`src/rtl/clk_div_gen.sv`:
```
`default_nettype none
// ============================================================================
// clk_div_gen : NUM_CH independent 50%-duty clock dividers with rising-edge
//               tick strobes. Define CLK_DIV_SYNC_LOAD_EN for phase-aligning LOAD.
// Revision    : 1.0
// ============================================================================
module clk_div_gen #(
  parameter int NUM_CH = 4,
  parameter int DIV_W  = 8
) (
  input  logic                    i_clk,
  input  logic                    i_rst_n,
  input  logic [NUM_CH-1:0]       i_en,
  input  logic [NUM_CH*DIV_W-1:0] i_div,
  input  logic                    i_load,
  output logic [NUM_CH-1:0]       o_clk_out,
  output logic [NUM_CH-1:0]       o_tick
);

  localparam logic [DIV_W-1:0] c_one = DIV_W'(1);

  logic w_sync;

`ifdef CLK_DIV_SYNC_LOAD_EN
  assign w_sync = i_load;
`else
  assign w_sync = 1'b0;
`endif

  genvar ch;
  generate
    for (ch = 0; ch < NUM_CH; ch++) begin : g_ch
      logic [DIV_W-1:0] r_cnt;
      logic [DIV_W-1:0] r_cur_div;
      logic [DIV_W-1:0] r_shadow;
      logic             r_out;
      logic             r_tick;
      logic [DIV_W-1:0] w_div_in;
      logic [DIV_W-1:0] w_half;
      logic [DIV_W-1:0] w_next_div;
      logic             w_boundary;

      assign w_div_in   = i_div[ch*DIV_W +: DIV_W];
      // A programmed half-period of zero runs as the fastest legal rate.
      assign w_half     = (r_cur_div == '0) ? c_one : r_cur_div;
      assign w_boundary = (r_cnt == (w_half - c_one));
      assign w_next_div = i_load ? w_div_in : r_shadow;

      always_ff @(posedge i_clk) begin
        if (!i_rst_n) begin
          r_cnt     <= '0;
          r_cur_div <= c_one;
          r_shadow  <= c_one;
          r_out     <= 1'b1;
          r_tick    <= 1'b0;
        end else begin
          if (i_load) begin
            r_shadow <= w_div_in;
          end

          if (w_sync) begin
            r_cnt     <= '0;
            r_out     <= 1'b1;
            r_tick    <= 1'b0;
            r_cur_div <= w_div_in;
          end else if (!i_en[ch]) begin
            r_cnt  <= '0;
            r_out  <= 1'b1;
            r_tick <= 1'b0;
          end else if (w_boundary) begin
            // New divisor is adopted only here, so every phase is whole.
            r_cnt     <= '0;
            r_out     <= ~r_out;
            r_tick    <= ~r_out;
            r_cur_div <= w_next_div;
          end else begin
            r_cnt  <= r_cnt + c_one;
            r_tick <= 1'b0;
          end
        end
      end

      assign o_clk_out[ch] = r_out;
      assign o_tick[ch]    = r_tick;
    end
  endgenerate

endmodule
`default_nettype wire

```
`config.mk`:
```
export PLATFORM = ihp-sg13g2
export DESIGN_NAME = clk_div_gen
export DESIGN_NICKNAME = d
export VERILOG_FILES = /design/src/rtl/clk_div_gen.sv
export SDC_FILE = /design/constraint.sdc
export NUM_CORES = 1
export LEC_CHECK = 0
export ABC_AREA = 1
export CAP_MARGIN = 10
export CORE_UTILIZATION = 60
export DETAILED_ROUTE_END_ITERATION = 16
export DONT_BUFFER_PORTS = 1
export GPL_ROUTABILITY_DRIVEN = 0
export GPL_TIMING_DRIVEN = 1
export PLACE_DENSITY = 0.79
export SYNTH_ARGS = -nofsm -noshare
export SYNTH_HDL_FRONTEND = slang
export SYNTH_SLANG_ARGS = --single-unit
```
`constraint.sdc`:
```
create_clock -name i_clk -period 3.1 [get_ports i_clk]
set_input_delay 0 -clock i_clk [delete_from_list [all_inputs] [get_ports i_clk]]
set_output_delay 0 -clock i_clk [all_outputs]
set_load 0.005 [all_outputs]
```
==> impl_metrics.csv, run 1 <==
group,metric,value,unit
sta,setup_viol,0,
global_route,grt_pass1_vias,4494,
floorplanning,die_y,165,um
floorplanning,initial_core_util,0.610,
clock_tree,clock_sinks,104,
detailed_routing,drc_errors,0,
synth,yosysWarnings,1,
synth,avgSynthCellArea,14.9,um^2
min_path,hold_class,"in -> reg",
critical_path,crit_start,"g_ch[2].r_cur_div[1]$_SDFFE_PN0P_",
outcome,violations,"fanout limit",
layout,fill_cells,764,
sta,fin_setup_tns,0,ps
placement,port_buffers,0,
outcome,status,"finished with violations",
critical_path,cp.arrival,2450,ps
floorplanning,ioPinCount,47,
critical_path,path_cells,"nor3_2, nand3_1, nor2_2, xnor2_1, xor2_1, nand4_1, nor2_2, buf_1, nand3_1, nand2_1, nor2_1, dlygate4sd3_1",
flow_run,drv_cap,0,
detailed_routing,vias,4546,
critical_path,worstPathMaxFanout,8,
synth,synth_area,10200,um^2
clock_tree,insertion_delay,340,ps
global_route,gr-usage-all-layers,0.0845,
synth,synth-simple-area-share,0.327,
layout,drive_above_1_share,0.0609,
critical_path,cpPeakStageDelay,380,ps
sta,finalHoldViolCount,0,
sta,drv_fanout,1,
layout,final_cells,854,
layout,area_growth,17.1,%
synth,netlist_instances,684,
sta,slew_headroom,0.843,
critical_path,critPathSlowestCell,"dlygate4sd3_1",
layout,layout.cells.most_common,"nor2_1",
synth,seq_area_frac_synth,0.501,
synth,synthMuxAreaShare,0,
layout,final_util,0.714,
critical_path,critPathKind,"reg -> reg",
critical_path,required,3320,ps
power,vdd_drop_max,6.26,mV
layout,final_cell_mix,"nor2_1, nand2_1, dfrbpq_1, tiehi, inv_1",
sta,rsz0062_at_grt,"false",
critical_path,path_delay_family,"simple AND/OR/NAND/NOR gates",
global_route,grt_pass1_wl,26.7,mm
clock_tree,cts.repair.resized,0,
clock_tree,cts_buffers,17,
critical_path,cp_num_buf_inv,2,
power,total_leakage_power,365,nW
floorplanning,die_area,27300,um^2
synth,ys_ff_latch,104,
critical_path,r2r-start,"g_ch[2].r_cur_div[1]$_SDFFE_PN0P_",
clock_tree,htreeDepth,4,
sta,whs,34.4,ps
min_path,min_from,"i_div[15]",
synth,synth_ff_type,"dfrbpq_1",
floorplanning,n_tap_cell,0,
layout,diodes,0,
synth,ys_types,28,
sta,layout_setup_ws,876,ps
global_route,grt_remaining_overflow,0,
placement,hpwl,11.3,mm
detailed_routing,dr.pass1.iters,4,
synth,synth_compound_area_frac,0.0614,
critical_path,start_kind,"flip-flop",
detailed_routing,ant_nets,0,
clock_tree,cts_tree,"done",
clock_tree,clk_path_buf_depth,2,
sta,tightest_slew,393,ps
detailed_routing,first_iter_violations,249,
critical_path,end_kind,"flip-flop",
sta,fin_crit_sh,0.718,
power,pwr_density_cell,316,nW/um^2
clock_tree,cts.clk_slew.worst_paths,40,ps
detailed_routing,routed_via_density,5.32,
placement,dp_slack,1290,ps
global_route,grt_max_degree,58,
placement,post-place-cells,762,
sta,max_freq,0.450,GHz
synth,synth_comb_area_leader,"simple AND/OR/NAND/NOR gates",
floorplanning,core,16700,um^2
sta,layout_min_cycle_time,2220,ps
sta,skew,8.08,ps
layout,fin_nets,887,
detailed_routing,wl_per_cell,19.5,um
global_route,antenna_found_initial,0,
detailed_routing,wirelength,16.7,mm
synth,synth_xor_area_frac,0.0400,
floorplanning,rows,34,
sta,maxSlewViolCount,0,
floorplanning,die_w,165,um
clock_tree,cts_root_buffer,"buf_4",
-- flip-flops by register name (all words and copies together), names as in the netlist --
register,cells
g_ch.r_cnt,32
g_ch.r_cur_div,32
g_ch.r_shadow,32
g_ch.r_out,4
g_ch.r_tick,4
-- Yosys cell counts, types with 9 or more instances --
master,number,area (um^2)
dfrbpq_1,104,5090
buf_1,22,160
nand2b_1,37,336
xnor2_1,23,334
o21ai_1,44,399
nand3_1,37,336
inv_1,52,283
nand2_2,9,98.0
nand4_1,17,185
a21oi_1,22,200
nor2b_1,15,136
nand2_1,107,777
nor2_2,12,131
nor2_1,117,849
nor3_1,27,245
-- path summary, 6_finish.rpt --
check                                                          to  slack (ps)  depth (start not counted)
worst min-delay path            g_ch[1].r_cur_div[7]$_SDFFE_PN0P_          30                          5
worst max register to register  g_ch[2].r_cur_div[3]$_SDFFE_PN0P_         880                         12
worst min register to register        g_ch[0].r_cnt[0]$_SDFF_PP0_         300                          1
worst max-delay path            g_ch[2].r_cur_div[3]$_SDFFE_PN0P_         880                         12
-- final cells by class --
type / instances / area [um^2] / area share
clock inverter: 8 / 43.5 / 0.00366
tie: 104 / 755 / 0.0634
sequential: 104 / 5090 / 0.428
multi-input combinational: 491 / 4360 / 0.366
timing repair buffer: 77 / 967 / 0.0813
clock buffer: 17 / 392 / 0.0329
inverter: 53 / 290 / 0.0244
-- through the flow --
step | power, mW | area [um^2]
CTS | 3.76 | 11700
finish | 3.76 | 11900
detailed placement | 2.96 | 10600
global placement | 2.92 | 10600
floorplan | 2.91 | 10900
global route | 3.97 | 11900
-- power breakdown --
| group | internal [mW] | switching, mW |
|---|---|---|
| sequential | 2.02 | 0.0868 |
| combinational | 0.379 | 0.554 |
| clock | 0.397 | 0.324 |
-- routing by layer --
| layer | GRT usage | share of wire | wire, um | vias to the layer above |
|---|---|---|---|---|
| Metal4 | 0.00118 | 0.034 | 563 | 0 |
| Metal5 | 0 | 0 | 0 | - |
| Metal1 | - | - | - | 2479 |
| Metal2 | 0.227 | 0.58 | 9610 | 1951 |
| Metal3 | 0.122 | 0.39 | 6480 | 116 |
-- kinds of logic after synthesis --
group	Yosys count
xor+xnor	28
other cells	1
compound gates	68
simple gates	395
buf+inv	88
flops	104
-- worst min-delay path: stages --
cell and delay, ps:
nand2b_1 50, o21ai_1 80, nand4_1 70, nand2_1 50
nor2_1 50
-- what timing repair did --
action                    CTS  global route
hold endpoints to repair   87             0
hold buffers               45             0
setup buffers               0             0
No activity file was read; power rests on OpenSTA's default activity.
==> run 2, diff against run 1 <==
==> constraint.sdc (replaced) <==
create_clock -name i_clk -period 2.2 [get_ports i_clk]
set_input_delay 0 -clock i_clk [delete_from_list [all_inputs] [get_ports i_clk]]
set_output_delay 0 -clock i_clk [all_outputs]
set_load 0.005 [all_outputs]
==> impl_metrics.csv, run 2 (synthesized netlist as in run 1, its figures left out) <==
group,metric,value,unit
clock_tree,htreeDepth,4,
sta,drv_fanout,1,
sta,fin_setup_tns,0,ps
floorplanning,die_w,165,um
layout,area_growth,16.9,%
critical_path,required,2430,ps
placement,port_buffers,0,
power,pwr_density_cell,447,nW/um^2
detailed_routing,vias,4556,
layout,drive_above_1_share,0.0632,
critical_path,ff2ff_path_depth,13,
detailed_routing,wirelength,16.7,mm
global_route,grt_remaining_overflow,0,
critical_path,r2r_slack,180,ps
power,total_power,5.31,mW
min_path,hold_class,"in -> reg",
layout,final_cell_mix,"nor2_1, nand2_1, dfrbpq_1, tiehi, inv_1",
sta,max_freq,0.495,GHz
layout,diodes,0,
floorplanning,n_tap_cell,0,
global_route,use_metal4,0,
detailed_routing,metal4_length,622,um
floorplanning,die_area,27300,um^2
critical_path,cp.arrival,2240,ps
sta,skew,7.34,ps
flow_run,drv_cap,0,
critical_path,r2r-start,"g_ch[3].r_cur_div[1]$_SDFFE_PN0P_",
detailed_routing,routed_via_density,5.33,
detailed_routing,wl_per_cell,19.6,um
floorplanning,core,16700,um^2
sta,maxSlewViolCount,0,
global_route,grt_max_degree,60,
global_route,gr-usage-all-layers,0.0844,
global_route,antenna_found_initial,0,
placement,hpwl,11.3,mm
critical_path,cpPeakStageDelay,400,ps
detailed_routing,wl_metal3,6.50,mm
sta,finalHoldViolCount,0,
sta,tightest_slew,417,ps
layout,layout.cells.most_common,"nor2_1",
sta,slew_headroom,0.834,
power,total_leakage_power,368,nW
outcome,status,"finished with violations",
global_route,grt.busiest_layer,"Metal2",
power,p_comb_frac,0.247,
global_route,grt_pass1_vias,4411,
min_path,whs_endpoint,"g_ch[1].r_shadow[0]$_SDFF_PN1_",
detailed_routing,wl_metal2,9.58,mm
critical_path,start_kind,"flip-flop",
detailed_routing,dr.pass1.iters,4,
detailed_routing,drc_errors,0,
global_route,gr-usage-metal3,0.118,
floorplanning,rows,34,
power,switching_share,0.257,
power,p_seq_frac,0.559,
clock_tree,cts_buffers,17,
sta,whs,194,ps
clock_tree,cts_root_buffer,"buf_4",
power,power.internal,3.94,mW
floorplanning,ioPinCount,47,
sta,setup_viol,0,
clock_tree,cts.clk_slew.worst_paths,40,ps
clock_tree,insertion_delay,340,ps
critical_path,path_cells,"nor2_2, nand2_1, nor2_2, nor3_2, nand4_1, nand3_1, nand2_1, nor2_1, buf_1, nand4_1, dlygate4sd3_1, nand2_1, nor2b_1",
min_path,min_from,"i_div[8]",
critical_path,crit_top_cell,"nand2_1",
critical_path,end_kind,"flip-flop",
clock_tree,cts_tree,"done",
critical_path,critPathKind,"reg -> reg",
floorplanning,die_y,165,um
detailed_routing,ant_nets,0,
layout,fin_nets,887,
min_path,whs_path_depth,3,
critical_path,worstPathMaxFanout,8,
sta,fin_crit_sh,0.917,
global_route,grt_pass1_wl,26.6,mm
clock_tree,clk_path_buf_depth,2,
clock_tree,clock_sinks,104,
layout,reg_top3,"g_ch.r_cnt: 32 flops, g_ch.r_cur_div: 32 flops, g_ch.r_shadow: 32 flops",
global_route,grtUsagemetal2,0.233,
floorplanning,initial_core_util,0.610,
sta,rsz0062_at_grt,"true",
critical_path,r2r_end,"g_ch[3].r_cur_div[6]$_SDFFE_PN0P_",
power,vdd_drop_max,11.6,mV
sta,layout_min_cycle_time,2020,ps
power,power_switching,1.36,mW
outcome,violations,"fanout limit",
detailed_routing,first_iter_violations,322,
critical_path,critPathSlowestCell,"dlygate4sd3_1",
power,p_clk_frac,0.194,
## run 2: cell count changes in the layout (fill, tap and decap cells not counted)
cell,change
dlygate4sd3_1,-3
buf_1,+2
a21oi_1,-1
a21oi_2,+1
buf_4,+1
## run 2: per-stage QoR
stage | worst slack, ps | cell area, um^2 | utilization | std cells
after CTS | 88.9 | 11700 | 0.702 | 829
after floorplan | 755 | 10900 | - | 787
after global routing | -30.1 | 11900 | 0.714 | 854
after global placement | 470 | 10600 | 0.635 | 762
after detailed placement | 405 | 10600 | 0.635 | 762
final | 182 | 11900 | 0.714 | 854
## run 2: how the worst max path moves through the flow
| stage | from | end | depth (start not counted) |
|---|---|---|---|
| 2_1_floorplan | g_ch[2].r_cur_div[1]$_SDFFE_PN0P_ | g_ch[2].r_cur_div[1]$_SDFFE_PN0P_ | 11 |
| 4_1_cts | g_ch[0].r_cur_div[1]$_SDFFE_PN0P_ | g_ch[0].r_cur_div[3]$_SDFFE_PN0P_ | 17 |
| 6_report | g_ch[3].r_cur_div[1]$_SDFFE_PN0P_ | g_ch[3].r_cur_div[6]$_SDFFE_PN0P_ | 13 |
| 3_3_place_gp | g_ch[0].r_cur_div[1]$_SDFFE_PN0P_ | g_ch[0].r_cur_div[0]$_SDFFE_PN1P_ | 16 |
| 3_5_place_dp | g_ch[3].r_cur_div[1]$_SDFFE_PN0P_ | g_ch[3].r_cur_div[6]$_SDFFE_PN0P_ | 13 |
| 5_1_grt | g_ch[0].r_cur_div[1]$_SDFFE_PN0P_ | g_ch[0].r_cur_div[3]$_SDFFE_PN0P_ | 14 |
## run 2: layout make-up
class                      instances  area [um^2]
sequential                       104         5090
multi-input combinational        491         4360
clock buffer                      17          392
tie                              104          755
fill                             757         4770
timing repair buffer              77          947
clock inverter                     8         43.5
inverter                          53          290
## run 2: layer usage
metal	up-vias	part of all wire
Metal5	-	0
Metal4	0	0.037
Metal3	121	0.39
Metal2	1956	0.57
Metal1	2479	-
## run 2: what timing repair did
action,CTS,global route
endpoints found under the setup margin,0,2
setup buffers,0,2
resized for setup,0,3
endpoints found under the hold margin,88,0
hold buffers,42,0
## run 2: worst max-delay path, delay by kind of cell (launching register included)
family / cells / cell delay, ps
simple gates: 11 / 1090
flops: 1 / 230
buf+inv: 2 / 600
## run 2: power by group through the flow
| stage | Combinational, mW | Sequential [mW] | Clock (mW) |
|---|---|---|---|
| floorplan | 1.15 | 2.96 | 0 |
| global placement | 1.13 | 2.99 | 0 |
| detailed placement | 1.18 | 3.00 | 0 |
| CTS | 1.27 | 2.97 | 1.05 |
| global route | 1.49 | 2.99 | 1.12 |
| finish | 1.31 | 2.97 | 1.03 |
==> run 3, diff against run 2 <==
--- a/config.mk
+++ b/config.mk
@@ -12,7 +12,7 @@
 export DONT_BUFFER_PORTS = 1
 export GPL_ROUTABILITY_DRIVEN = 0
 export GPL_TIMING_DRIVEN = 1
-export PLACE_DENSITY = 0.79
+export PLACE_DENSITY = 0.89
 export SYNTH_ARGS = -nofsm -noshare
 export SYNTH_HDL_FRONTEND = slang
 export SYNTH_SLANG_ARGS = --single-unit
==> impl_metrics.csv, run 3 (synthesized netlist as in run 1, its figures left out) <==
group,metric,value,unit
power,power_switching,1.41,mW
power,switching_share,0.264,
detailed_routing,vias,4892,
critical_path,path_delay_family,"simple AND/OR/NAND/NOR gates",
global_route,grt_remaining_overflow,0,
power,power.internal,3.94,mW
layout,stdcell_area,11900,um^2
detailed_routing,dr.pass1.iters,5,
global_route,grt_max_degree,58,
detailed_routing,wl_metal3,6.68,mm
min_path,hold_class,"in -> reg",
sta,layout_min_cycle_time,1980,ps
floorplanning,ioPinCount,47,
layout,diodes,0,
outcome,status,"finished with violations",
detailed_routing,drc_errors,0,
critical_path,r2r-start,"g_ch[0].r_cur_div[1]$_SDFFE_PN0P_",
placement,port_buffers,0,
sta,tightest_slew,443,ps
clock_tree,clock_sinks,104,
global_route,antenna_found_initial,0,
critical_path,r2r_slack,220,ps
layout,drive_above_1_share,0.0618,
critical_path,critPathSlowestCell,"dlygate4sd3_1",
detailed_routing,ant_nets,0,
floorplanning,die_y,165,um
sta,whs,228,ps
detailed_routing,wirelength,18.5,mm
layout,layout.cells.most_common,"nor2_1",
placement,placed_area,10600,um^2
detailed_routing,metal4_length,1.57,mm
global_route,grt_pass1_vias,4614,
critical_path,crit_start,"g_ch[0].r_cur_div[1]$_SDFFE_PN0P_",
layout,final_cell_mix,"nor2_1, nand2_1, dfrbpq_1, tiehi, inv_1",
sta,fin_crit_sh,0.900,
critical_path,cp_num_buf_inv,1,
critical_path,cp.depth,13,
min_path,whs_path_depth,4,
critical_path,cp.arrival,2200,ps
critical_path,critPathKind,"reg -> reg",
critical_path,ff2ff_path_depth,13,
floorplanning,rows,34,
clock_tree,clk_path_buf_depth,2,
critical_path,cpPeakStageDelay,400,ps
layout,reg_top3,"g_ch.r_cnt: 32 flops, g_ch.r_cur_div: 32 flops, g_ch.r_shadow: 32 flops",
critical_path,start_kind,"flip-flop",
floorplanning,die_w,165,um
power,p_clk_frac,0.191,
critical_path,worstPathMaxFanout,6,
power,total_power,5.36,mW
clock_tree,insertion_delay,340,ps
floorplanning,die_area,27300,um^2
power,total_leakage_power,372,nW
floorplanning,initial_core_util,0.610,
min_path,min_from,"i_div[17]",
sta,setup_viol,0,
critical_path,required,2420,ps
layout,area_growth,17.5,%
flow_run,drv_cap,0,
power,p_seq_frac,0.555,
placement,hpwl,12.0,mm
outcome,violations,"fanout limit",
clock_tree,cts_root_buffer,"buf_4",
sta,max_freq,0.505,GHz
detailed_routing,wl_per_cell,21.5,um
sta,fin_setup_tns,0,ps
clock_tree,htreeDepth,4,
critical_path,end_kind,"flip-flop",
sta,maxSlewViolCount,0,
sta,drv_fanout,1,
critical_path,path_cells,"nor2_2, nand2_1, nor3_2, nand3_1, nor2b_1, xnor2_1, nor2_1, nand2_2, nor2_2, nand3_1, dlygate4sd3_1, nand2_1, nor2b_1",
layout,fin_nets,891,
critical_path,r2r_end,"g_ch[0].r_cur_div[5]$_SDFFE_PN0P_",
detailed_routing,routed_via_density,5.70,
sta,slew_headroom,0.823,
sta,rsz0062_at_grt,"false",
clock_tree,cts.clk_slew.worst_paths,40,ps
sta,skew,6.21,ps
power,p_comb_frac,0.254,
sta,finalHoldViolCount,0,
power,vdd_drop_max,7.72,mV
clock_tree,cts_buffers,17,
detailed_routing,wl_metal2,10.2,mm
power,pwr_density_cell,449,nW/um^2
floorplanning,core,16700,um^2
global_route,gr-usage-all-layers,0.0895,
layout,final_util,0.717,
detailed_routing,first_iter_violations,409,
clock_tree,cts_tree,"done",
critical_path,crit_end,"g_ch[0].r_cur_div[5]$_SDFFE_PN0P_",
floorplanning,n_tap_cell,0,
global_route,grt_pass1_wl,28.3,mm
## run 3: cell count changes in the layout (fill, tap and decap cells not counted)
cell	change
dlygate4sd3_1	+4
buf_1	+1
buf_4	-1
## run 3: what timing repair did
| action | CTS | global route |
|---|---|---|
| setup buffers | 0 | 3 |
| endpoints found under the hold margin | 77 | 0 |
| gates resized for setup | 0 | 1 |
| hold buffers | 46 | 0 |
| setup endpoints to repair | 0 | 1 |
## run 3: worst min path at each step
stage                                endpoint
3_3_place_gp   g_ch[1].r_shadow[0]$_SDFF_PN1_
3_5_place_dp   g_ch[1].r_shadow[0]$_SDFF_PN1_
5_1_grt        g_ch[2].r_shadow[1]$_SDFF_PN0_
6_report       g_ch[2].r_shadow[1]$_SDFF_PN0_
2_1_floorplan       g_ch[2].r_tick$_SDFF_PN0_
4_1_cts        g_ch[2].r_shadow[1]$_SDFF_PN0_
## run 3: layer usage
layer | GRT usage | vias to the layer above | part of all wire
Metal1 | - | 2495 | -
Metal2 | 0.252 | 2132 | 0.55
Metal3 | 0.118 | 263 | 0.36
Metal4 | 0.00338 | 2 | 0.085
Metal5 | 0 | - | 0.00076
## run 3: power groups by stage
stage          Clock (mW)  Sequential [mW]  Combinational (mW)
2_1_floorplan           0             2.96                1.15
6_report             1.02             2.97                1.36
3_5_place_dp            0             3.00                1.19
5_1_grt              1.10             2.99                1.52
3_3_place_gp            0             2.99                1.12
4_1_cts              1.04             2.97                1.29
## run 3: metrics by stage
stage	std cells	setup slack, ps
3_3_place_gp	762	505
5_1_grt	858	48.3
3_5_place_dp	762	376
6_report	858	221
2_1_floorplan	787	755
4_1_cts	833	209
## run 3: cell type report
type                       instances  area (um^2)
timing repair buffer              81         1010
fill                             722         4710
multi-input combinational        491         4360
clock buffer                      17          392
sequential                       104         5090
inverter                          53          290
clock inverter                     8         43.5
tie                              104          755
## run 3: worst reg2reg max path: cells and delay by family, from the launching register on
family | cells | stage delay [ps]
and+or+nand+nor | 11 | 1150
buffers and inverters | 1 | 400
DFF | 1 | 220
xor gates and xnor gates | 1 | 90
